===== src/rtl/stopwatch_ctrl.sv =====
// stopwatch_ctrl: start/stop/lap/clear sequencer for a cascaded chain of BCD
// digit counter cells. Divides clk into count ticks, builds the per-digit
// cascade enables from the chain's cnt_9 flags, stops the chain at all-9s and
// freezes a lap snapshot for the display driver.
//
//   state | meaning
//   ------+-------------------------------------------------------------
//   IDLE  | chain cleared or never started; prescaler held at zero
//   RUN   | prescaler counting, ticks advance the chain
//   PAUSE | prescaler frozen mid-interval, chain holds its value
//   FULL  | chain reached all-9s; counting stopped until clear
//
// Digit cells sample on the falling edge, so a one-cycle tick_r pulse from
// this rising-edge controller contains exactly one sampling edge.

module stopwatch_ctrl #(
  parameter int TICK_DIV   = 100000,
  parameter int NUM_DIGITS = 4
) (
  input  logic                      clk,
  input  logic                      reset,
  input  logic                      btn_start_stop,
  input  logic                      btn_clear,
  input  logic                      btn_lap,
  input  logic [NUM_DIGITS-1:0]     digit_cnt9,
  input  logic [4*NUM_DIGITS-1:0]   digits,
  output logic [NUM_DIGITS-1:0]     dig_en,
  output logic                      cnt_reset,
  output logic [4*NUM_DIGITS-1:0]   display,
  output logic                      running,
  output logic                      lap_active,
  output logic                      overflow
);

  localparam int PW = (TICK_DIV > 1) ? $clog2(TICK_DIV) : 1;
  localparam logic [PW-1:0] PRESC_MAX = PW'(TICK_DIV - 1);

  localparam logic [1:0] S_IDLE  = 2'd0;
  localparam logic [1:0] S_RUN   = 2'd1;
  localparam logic [1:0] S_PAUSE = 2'd2;
  localparam logic [1:0] S_FULL  = 2'd3;

  logic [1:0]              state, state_nxt;
  logic [PW-1:0]           presc, presc_nxt;
  logic                    tick_r, tick_nxt;
  logic                    lap_nxt;
  logic [4*NUM_DIGITS-1:0] lap_reg, lap_reg_nxt;
  logic                    cnt_reset_nxt;
  logic                    prev_ss, prev_clr, prev_lap;
  logic                    ss_edge, clr_edge, lap_edge;
  logic                    all_nine;

  assign ss_edge  = btn_start_stop & ~prev_ss;
  assign clr_edge = btn_clear      & ~prev_clr;
  assign lap_edge = btn_lap        & ~prev_lap;
  assign all_nine = &digit_cnt9;

  // Next-state, prescaler, tick and lap decisions; clear overrides everything.
  always_comb begin
    state_nxt     = state;
    presc_nxt     = presc;
    tick_nxt      = 1'b0;
    lap_nxt       = lap_active;
    lap_reg_nxt   = lap_reg;
    cnt_reset_nxt = 1'b0;

    if (clr_edge) begin
      state_nxt     = S_IDLE;
      presc_nxt     = '0;
      lap_nxt       = 1'b0;
      cnt_reset_nxt = 1'b1;
    end else begin
      case (state)
        S_IDLE: begin
          presc_nxt = '0;
          if (ss_edge) state_nxt = S_RUN;
        end
        S_RUN: begin
          if (ss_edge) begin
            // Pause wins over a coinciding terminal count: prescaler holds.
            state_nxt = S_PAUSE;
          end else if (presc == PRESC_MAX) begin
            presc_nxt = '0;
            if (all_nine) state_nxt = S_FULL;
            else          tick_nxt  = 1'b1;
          end else begin
            presc_nxt = presc + PW'(1);
          end
        end
        S_PAUSE: begin
          if (ss_edge) state_nxt = S_RUN;
        end
        default: begin
          presc_nxt = '0;
        end
      endcase

      // Lap is judged against the state before this edge's transition.
      if (lap_edge) begin
        if (state == S_RUN || state == S_PAUSE) begin
          lap_nxt = ~lap_active;
          if (!lap_active) lap_reg_nxt = digits;
        end else if (state == S_FULL) begin
          lap_nxt = 1'b0;
        end
      end
    end
  end

  // Controller registers; reset leaves the chain held in clear.
  always_ff @(posedge clk or negedge reset) begin
    if (!reset) begin
      state      <= S_IDLE;
      presc      <= '0;
      tick_r     <= 1'b0;
      lap_active <= 1'b0;
      lap_reg    <= '0;
      prev_ss    <= 1'b0;
      prev_clr   <= 1'b0;
      prev_lap   <= 1'b0;
      cnt_reset  <= 1'b1;
      running    <= 1'b0;
      overflow   <= 1'b0;
    end else begin
      state      <= state_nxt;
      presc      <= presc_nxt;
      tick_r     <= tick_nxt;
      lap_active <= lap_nxt;
      lap_reg    <= lap_reg_nxt;
      prev_ss    <= btn_start_stop;
      prev_clr   <= btn_clear;
      prev_lap   <= btn_lap;
      cnt_reset  <= cnt_reset_nxt;
      running    <= (state_nxt == S_RUN);
      overflow   <= (state_nxt == S_FULL);
    end
  end

  // Cascade enables: a digit advances when the tick fires and every lower digit is at 9.
  assign dig_en[0] = tick_r;
  for (genvar i = 1; i < NUM_DIGITS; i++) begin : g_cascade
    assign dig_en[i] = tick_r & (&digit_cnt9[i-1:0]);
  end

  // Display follows the live chain unless a lap snapshot is frozen.
  always_comb begin
    display = lap_active ? lap_reg : digits;
  end

endmodule

===== config.mk =====
export PLATFORM = ihp-sg13g2
export DESIGN_NAME = stopwatch_ctrl
export DESIGN_NICKNAME = d
export VERILOG_FILES = /design/src/rtl/stopwatch_ctrl.sv
export SDC_FILE = /design/constraint.sdc
export NUM_CORES = 1
export LEC_CHECK = 0
export ABC_AREA = 1
export BUFFER_PORTS_ARGS = -buffer_cell sg13g2_buf_2
export CAP_MARGIN = 15
export CORE_MARGIN = 25
export CORE_UTILIZATION = 50
export DETAILED_ROUTE_END_ITERATION = 16
export GPL_ROUTABILITY_DRIVEN = 1
export GPL_TIMING_DRIVEN = 0
export PLACE_DENSITY_LB_ADDON = 0.1
export SYNTH_ARGS = -nofsm -noshare
export SYNTH_HDL_FRONTEND = slang
export SYNTH_SLANG_ARGS = --single-unit

===== constraint.sdc =====
create_clock -name clk -period 1.4 [get_ports clk]
set_input_delay 0.21 -clock clk [delete_from_list [all_inputs] [get_ports clk]]
set_output_delay 0.21 -clock clk [all_outputs]
set_load 0.01 [all_outputs]

==> impl_metrics.yaml, run 1 <==
clock_network:
  clockBufferDepth: 2
  cts-hold-fix-buffers: 0
  clk_latency_ns: 0.23
  clk_pin_slew_ns: 0.04
  clock_h_tree_levels: 3
  tritoncts: "done"
  clock_tree_root_buffer_cell: "buf_4"
  cts_buffers: 9
  cts.sink_count: 43
sta:
  pins_over_their_fanout_limit: 0
  maximum_clock_frequency_ghz: 0.7813
  finalClockSkew_ns: 0.004968
  timing.slew.headroom: 0.9028
  slew_viol_final: 0
  timing.final.crit_share: 0.9143
  setup_violations: 0
  worst-slew-pin-transition_ns: 0.2436
  hold_viol: 0
  finalWorstPathRequiredPeriod_ns: 1.280
placement:
  hpwl_um: 6159
  place.gp.congestion: 0.5114
  port_buffers: 48
logic_synthesis:
  post_synth.cell_area_avg_um2: 14.78
  portion_of_the_post_synthesis_area_used_by_sequential_elements: 0.5239
  synthDominantCellAreaShare: 0.5239
  synthesis.yosys.warnings: 1
  synth.ff_latch_count: 43
  total_standard_cell_area_after_synthesis_um2: 4021
  synthCells: 272
  post_synth_num_cell_types: 27
  dominantRegCellSynth: "dfrbpq_1"
  syn-num-nets: 297
  post-synth-top-area-cell: "dfrbpq_1"
  synth.top_cells.by_area: "dfrbpq_1, nand2_1, nor2_1, a21oi_1, inv_1"
setup_path:
  worstSetupStartpointType: "flip-flop"
  critical_path_required_ns: 1.19
  timing.critical_path.fanout_max: 8
  worst_ep_arrival_time_ns: 1.07
  endpoint_kind: "output pin"
  critPathKind: "flip-flop to output pin"
  regToRegSetupSlack_ns: 0.15
cells_and_area:
  insertedDiodeCount: 0
  num-fill-cells: 428
  synthToLayoutAreaGrowth_pct: 18.46
  multi_input_comb_area_um2: 1597
  final_net_count: 373
  seq_area_um2: 2107
  final_layout_size_suffix_gt1_frac: 0.2536
  fin_util: 0.6169
  layout.cells.most_common: "buf_2"
  largest_register_ff_count: 17
  layout.cells.most_common_list: "buf_2, inv_1, dfrbpq_1"
power:
  combinationalPowerShare: 0.176
  total_power_w: 0.003078
  internal-power_w: 0.002452
  share_clk_of_total_power: 0.168
  max-vdd-ir-drop_uv: 7057
  net-switching-power_w: 0.0006266
  power_frac_seq: 0.657
  swShare: 0.2035
  powerDensity_nw_per_um2: 646.3
  cellLeakagePower_nw: 205.4
job:
  timing.max_cap.violations: 0
floorplan:
  rows: 23
  floorplan.die.width_um: 139.7
  core_region_area_um2: 7720
  well_tap_count: 0
  fp.dieArea_um2: 19510
  top_level_ports: 49
  die_height_um: 139.7
  start_util: 0.5208
global_routing:
  grt_antenna_before_repair: 0
  grt_first_pass_wirelength_um: 12120
  groute.usage.overall: 0.05512
  via_count_of_the_first_global_routing_pass: 2026
  grt_max_degree: 9
  global_route.overflow_total: 0
detailed_routing:
  drt-initial-drc-count: 119
  drt-vias-per-instance: 5.313
  drt.antenna.violating_nets: 0
  drt-total-wl_um: 7473
  vias: 1865
  detail_route.first_pass.iterations: 4
  wl_per_cell_um: 21.29
  drc_violation_count_after_routing: 0
min_path:
  min_path_type: "input port to flip-flop"
outcome:
  result_of_the_run: "finished clean"
## logic make-up (layout without fill, tap and decap cells)
logic type / after synthesis / count (layout) / share of synthesized area
and+or+nand+nor: 125 / 125 / 0.2685
AOI/OAI and AO/OA: 52 / 52 / 0.1205
buffers and inverters: 50 / 129 / 0.07897
DFF: 43 / 43 / 0.5239
xor gates and xnor gates: 1 / 1 / 0.003610
muxes: 1 / 1 / 0.004513
## area by class of cell
cell class,instances,share of cell area
Inverter,41,0.04838
Timing Repair Buffer,65,0.1227
Clock inverter,5,0.005714
Multi-Input combinational cell,179,0.3352
Buffer,9,0.01829
Clock buffer,9,0.02743
Sequential cell,43,0.4423
## metal layers
| layer | track usage | routed length, µm | up-vias | share of wire |
|---|---|---|---|---|
| Metal1 | - | - | 1055 | - |
| Metal2 | 0.1404 | 4178 | 792 | 0.56 |
| Metal3 | 0.08622 | 3203 | 18 | 0.43 |
| Metal4 | 0 | 91 | 0 | 0.012 |
| Metal5 | 0 | 0 | - | 0 |
## worst paths after layout
kind                             start          end  cells after the start
max                         lap_active   display[7]                      5
min                          btn_clear     prev_clr                      1
max reg2reg                   state[0]     presc[5]                     11
min reg2reg                lap_reg[11]  lap_reg[11]                      2
max in group asynchronous        reset   lap_reg[6]                      3
min in group asynchronous        reset     presc[4]                      2
## worst max-delay path, cell delays in order, from the launching register on
cell and delay, ns:
dfrbpq_1 0.19, buf_1 0.12, buf_1 0.12, buf_1 0.18, a21oi_1 0.13, buf_2 0.11
## power by group through the flow
stage          combinational, W  clock, W  sequential (W)
6_report               0.000540  0.000517         0.00202
2_1_floorplan          0.000325         0         0.00203
4_1_cts                0.000538  0.000531         0.00202
3_5_place_dp           0.000537         0         0.00204
3_3_place_gp           0.000510         0         0.00204
5_1_grt                0.000614  0.000585         0.00204
## cell usage after synthesis (2+ instances only)
cell type and instances:
nor2b_2 4, a21oi_2 2, nand2_1 40, dfrbpq_1 43, nor3_1 7, and2_1 3
nor3_2 4, nand3_1 5, nor2b_1 4, nand4_1 5, buf_1 5, nor2_1 36
a21oi_1 27, nor2_2 6, buf_2 3, nor4_1 2, o21ai_1 22, nand2_2 7
inv_1 39
## per-stage QoR
| stage | cell area (µm²) | worst slack (ns) | TNS, ns | hold slack, ns | std cells |
|---|---|---|---|---|---|
| 4_1_cts | 4723 | 0.03703 | 0 | 0.06483 | 349 |
| 3_3_place_gp | 4456 | 0.1545 | 0 | 0.2879 | 320 |
| 3_5_place_dp | 4565 | -0.02070 | -0.03364 | 0.2952 | 335 |
| 5_1_grt | 4763 | -0.001821 | -0.001821 | 0.05024 | 351 |
| 6_report | 4763 | 0.1200 | 0 | 0.07500 | 351 |
| 2_1_floorplan | 4021 | 0.3969 | 0 | 0.2422 | 272 |
## timing repair
item	4_1_cts	5_1_grt
setup endpoints to repair	0	13
gates resized for setup	0	3
setup buffers	0	2
(Power assumes the default switching activity.)
==> run 2, diff against run 1 <==
CTS_BUF_LIST = sg13g2_buf_16   (was default)
==> run 2 against run 1 <==
Sequential cell count is the same. Global-route usage is 0.051 points lower. Sequential power about the same. Critical endpoint is now display[10]. Worst hold slack better by 0.070 ns. Largest cell class unchanged. Routed wire length decreased by 0.21%. Register-to-register slack is essentially flat. Final area grew 5.6%. Critical path depth increased by 1.
==> impl_metrics.yaml, run 2 (same netlist as run 1, synthesis figures left out) <==
outcome:
  result_of_the_run: "finished clean"
clock_network:
  clk_pin_slew_ns: 0.02
  clockBufferDepth: 2
  tritoncts: "done"
  clk_latency_ns: 0.16
  clock_tree_root_buffer_cell: "buf_16"
  cts-hold-fix-buffers: 0
  clock_h_tree_levels: 3
  cts.sink_count: 43
  cts_buffers: 9
detailed_routing:
  drt-initial-drc-count: 91
  detail_route.first_pass.iterations: 4
  metal2Wirelength_um: 4190
  vias: 1881
  detailroute.wirelength.metal3_um: 3191
  drt-total-wl_um: 7457
  drt.antenna.violating_nets: 0
  drc_violation_count_after_routing: 0
  wl_metal4_um: 75
  wl_per_cell_um: 21.25
  drt-vias-per-instance: 5.359
global_routing:
  grt_antenna_before_repair: 0
  grt_max_degree: 9
  groute.usage.overall: 0.05461
  via_count_of_the_first_global_routing_pass: 2020
  global_route.overflow_total: 0
  grt_first_pass_wirelength_um: 12070
sta:
  hold_viol: 0
  grt_setup_unrepaired: "false"
  maximum_clock_frequency_ghz: 0.7878
  worst-slew-pin-transition_ns: 0.2525
  finalClockSkew_ns: 0.002943
  timing.hold.ws_ns: 0.1455
  setup_violations: 0
  pins_over_their_fanout_limit: 0
  finalWorstPathRequiredPeriod_ns: 1.269
  setup_ws_ns: 0.1307
  timing.final.crit_share: 0.9066
  slew_viol_final: 0
  timing.slew.headroom: 0.8993
floorplan:
  start_util: 0.5208
  rows: 23
  floorplan.die.width_um: 139.7
  top_level_ports: 49
  core_region_area_um2: 7720
  well_tap_count: 0
  fp.dieArea_um2: 19510
  die_height_um: 139.7
setup_path:
  reg_to_reg_start: "state[0]"
  worst_ep_arrival_time_ns: 1.06
  path_buf_inv: 4
  endpoint_kind: "output pin"
  timing.critical_path.fanout_max: 8
  critical_path_required_ns: 1.19
  crit-reg2reg-capture: "presc[5]"
  critPathKind: "flip-flop to output pin"
  worstSetupStartpointType: "flip-flop"
  regToRegSetupSlack_ns: 0.16
  cp_common_cell: "buf_1"
  critical_path_depth: 6
  timing.critical_path.max_delay_family: "buffers and inverters"
  reg2reg_depth: 11
  max_stage_delay_cell_worst_path: "dfrbpq_1"
  critPathMaxStageDelay_ns: 0.18
  crit_path_cell_trace: "buf_1, buf_1, buf_1, nor2_1, a21oi_1, buf_2"
cells_and_area:
  synthToLayoutAreaGrowth_pct: 25.14
  largest_register_ff_count: 17
  layout.cells.most_common: "buf_2"
  num-fill-cells: 400
  stdcell_area_um2: 5031
  final_layout_size_suffix_gt1_frac: 0.2479
  seq_area_um2: 2107
  fin_util: 0.6517
  insertedDiodeCount: 0
  final_net_count: 373
  layout.cells.most_common_list: "buf_2, inv_1, dfrbpq_1"
  multi_input_comb_area_um2: 1597
min_path:
  min_path_type: "input port to flip-flop"
  holdCritStartpoint: "btn_clear"
  hold-path-endpoint: "prev_clr"
  whs_path_depth: 1
placement:
  place.gp.congestion: 0.5114
  preCtsSetupSlack_ns: -0.02070
  dpl_cell_area_um2: 4565
  port_buffers: 48
  hpwl_um: 6159
power:
  max-vdd-ir-drop_uv: 8455
  powerDensity_nw_per_um2: 772.9
  cellLeakagePower_nw: 199.4
  total_power_w: 0.003889
job:
  timing.max_cap.violations: 0
==> run 2: changes by cell type in the layout (fill, tap and decap cells not counted) <==
cell    before  now
buf_1       19   21
buf_2       52   51
buf_4       10    0
buf_16       0    9
==> run 2: worst max path at each step <==
stage                          start           to
after floorplan            btn_clear     presc[5]
after global placement     btn_clear     presc[5]
after detailed placement   btn_clear     presc[5]
after CTS                   state[0]     presc[5]
after global routing        state[0]     presc[5]
final                     lap_active  display[10]
==> run 2: repair_timing <==
item,4_1_cts,5_1_grt
hold endpoints to repair,0,0
setup endpoints to repair,0,3
setup buffers,0,2
gates resized for setup,0,0
==> run 2: report_power, final <==
group / total [W] / switching, W / internal [W]
sequential: 0.00203 / 0.0000425 / 0.00199
combinational: 0.000537 / 0.000314 / 0.000222
clock: 0.00132 / 0.000379 / 0.000943
==> run 2: metal layers <==
layer / vias to the layer above / part of all wire / global-route usage
Metal5: - / 0 / 0
Metal4: 0 / 0.010 / 0
Metal3: 22 / 0.43 / 0.08712
Metal2: 808 / 0.56 / 0.1369
Metal1: 1051 / - / -
==> run 2: cell type report <==
class / instances / area share
Sequential cell: 43 / 0.4187
Multi-Input combinational cell: 179 / 0.3173
Timing Repair Buffer: 65 / 0.1143
Clock buffer: 9 / 0.08114
Inverter: 41 / 0.04580
Buffer: 9 / 0.01731
Clock inverter: 5 / 0.005409
==> run 2: metrics by stage <==
stage,instances,TNS [ns]
CTS,349,0
global placement,320,0
global route,351,0
finish,351,0
detailed placement,335,-0.03364
floorplan,272,0
==> run 2: worst reg2reg max path, delay by kind of cell, from the launching register on <==
family | cells | stage delay, ns
DFF | 1 | 0.19
buffers and inverters | 5 | 0.40
xor gates and xnor gates | 1 | 0.10
and+or+nand+nor | 5 | 0.42
==> run 3, diff against run 2 <==
MAX_ROUTING_LAYER = Metal4   (was default)
clock period = 1.14 ns   (was 1.4 ns; I/O delays follow)
==> run 3 against run 2 <==
Non-clock buffer count is 16 higher. Final cell count is 4.6% higher. Highest routed layer unchanged. First-iteration DRC count is 27% higher. Total power is 24% higher. Largest power group unchanged. Largest cell class unchanged. Final area is 3.8% higher. Sequential cell count stayed put.
==> impl_metrics.yaml, run 3 (same netlist as run 1, synthesis figures left out) <==
outcome:
  result_of_the_run: "finished clean"
global_routing:
  grt_antenna_before_repair: 0
  grt_first_pass_wirelength_um: 12230
  via_count_of_the_first_global_routing_pass: 2058
  grt_busiest_layer: "Metal2"
  grt_max_degree: 9
  grtUsagemetal4: 0
  global_route.usage.metal3: 0.08712
  global_route.overflow_total: 0
  grt_util_metal2: 0.1407
  groute.usage.overall: 0.07694
sta:
  maximum_clock_frequency_ghz: 0.9342
  finalWorstPathRequiredPeriod_ns: 1.070
  fin_tns_setup_ns: 0
  hold_viol: 0
  setup_violations: 0
  slew_viol_final: 0
  worst-slew-pin-transition_ns: 0.2417
  timing.final.crit_share: 0.9390
  timing.slew.headroom: 0.9036
  pins_over_their_fanout_limit: 0
  finalClockSkew_ns: 0.003494
  timing.hold.ws_ns: 0.1069
clock_network:
  cts_buffers: 9
  tritoncts: "done"
  cts-hold-fix-buffers: 0
  cts.sink_count: 43
  clk_pin_slew_ns: 0.02
  clock_h_tree_levels: 3
  clk_latency_ns: 0.16
  clockBufferDepth: 2
  clock_tree_root_buffer_cell: "buf_16"
placement:
  placedCellCount: 335
  hpwl_um: 6159
  place.gp.congestion: 0.6321
  port_buffers: 48
cells_and_area:
  fin_util: 0.6764
  final_layout_size_suffix_gt1_frac: 0.3025
  finalNonFillerCells: 367
  layout.cells.most_common_list: "buf_2, inv_1, dfrbpq_1"
  synthToLayoutAreaGrowth_pct: 29.87
  largest_register_ff_count: 17
  final_net_count: 389
  insertedDiodeCount: 0
  num-fill-cells: 384
  layout.cells.most_common: "buf_2"
setup_path:
  crit-reg2reg-capture: "presc[11]"
  timing.critical_path.max_delay_family: "simple AND/OR/NAND/NOR gates"
  cp_common_cell: "nand2_2"
  path_buf_inv: 1
  reg2reg_depth: 10
  critical_path_depth: 10
  worst_ep_arrival_time_ns: 1.11
  reg_to_reg_start: "presc[3]"
  timing.critical_path.fanout_max: 3
  worstSetupStartpointType: "flip-flop"
  endpoint_kind: "flip-flop"
  cp-endpoint: "presc[11]"
  critical_path_required_ns: 1.18
  critPathMaxStageDelay_ns: 0.19
  regToRegSetupSlack_ns: 0.07
  crit_path_cell_trace: "nand2_2, nor2b_2, nand2_2, nor2_2, nand2_2, nor3_2, buf_1, nand4_1, nand2_1, nor2_1"
  crit_start: "presc[3]"
  critPathKind: "flip-flop to flip-flop"
  max_stage_delay_cell_worst_path: "dfrbpq_2"
floorplan:
  fp.dieArea_um2: 19510
  well_tap_count: 0
  rows: 23
  start_util: 0.5208
  die_height_um: 139.7
  floorplan.die.width_um: 139.7
  core_region_area_um2: 7720
  top_level_ports: 49
power:
  powerDensity_nw_per_um2: 921.1
  swShare: 0.1907
  internal-power_w: 0.003892
  net-switching-power_w: 0.0009173
  share_clk_of_total_power: 0.339
  cellLeakagePower_nw: 190.7
  max-vdd-ir-drop_uv: 12860
  combinationalPowerShare: 0.141
  power_frac_seq: 0.520
min_path:
  min_path_type: "input port to flip-flop"
detailed_routing:
  detail_route.first_pass.iterations: 4
  wl_metal4_um: 127
  vias: 1957
  drt-total-wl_um: 7820
  drc_violation_count_after_routing: 0
  wl_per_cell_um: 21.31
  detailroute.wirelength.metal3_um: 3285
  drt-initial-drc-count: 116
  drt.antenna.violating_nets: 0
  metal2Wirelength_um: 4407
  drt-vias-per-instance: 5.332
job:
  timing.max_cap.violations: 0
[run 3: changes by cell type in the layout (fill, tap and decap cells not counted), sizes merged]
| cell | previous run | this run |
|---|---|---|
| buf | 83 | 99 |
[run 3: per-stage QoR]
stage                     setup WS [ns]  instance area, µm²  total power, W
after floorplan                  0.1695                4021        0.002898
after global placement         -0.06649                4456        0.003130
after detailed placement        -0.2417                4565        0.003170
after CTS                      0.004462                5062        0.004829
after global routing           -0.01301                5222        0.005007
final                           0.06959                5222        0.004810
[run 3: worst reg2reg max path: stages (launching register included)]
cell,delay (ns)
dfrbpq_2,0.19
nand2_2,0.05
nor2b_2,0.05
nand2_2,0.07
nor2_2,0.08
nand2_2,0.08
nor3_2,0.14
buf_1,0.11
nand4_1,0.08
nand2_1,0.06
nor2_1,0.03
[run 3: layout make-up]
cell class                 count  area (µm²)  area share
timing repair buffer          82       713.1      0.1366
sequential                    43        2116      0.4051
clock buffer                   9       408.2     0.07818
clock inverter                 5       27.22    0.005212
multi-input combinational    179        1644      0.3148
buffer                         8       81.65     0.01564
inverter                      41       232.2     0.04448
[run 3: timing repair]
action	CTS	global route
resized for setup	9	19
setup buffers	4	15
setup endpoints to repair	34	41
pin swaps	2	10
[run 3: routing by layer]
layer | vias to the layer above | part of all wire
Metal1 | 1087 | -
Metal5 | - | 0
Metal4 | 0 | 0.016
Metal2 | 847 | 0.56
Metal3 | 23 | 0.42
[run 3: power by group through the flow]
stage	Clock (W)	Sequential, W	Combinational [W]
after floorplan	0	0.00250	0.000399
after global placement	0	0.00250	0.000626
after detailed placement	0	0.00251	0.000660
after CTS	0.00165	0.00250	0.000681
after global routing	0.00172	0.00252	0.000767
final	0.00163	0.00250	0.000678
[run 3: worst min-delay path by stage]
stage,slack (ns),end,cells after the start,from
floorplan,0.20,prev_clr,0,btn_clear
global placement,0.27,prev_clr,1,btn_clear
detailed placement,0.27,prev_clr,1,btn_clear
CTS,0.09,prev_clr,1,btn_clear
global route,0.1,prev_clr,1,btn_clear
finish,0.11,prev_clr,1,btn_clear
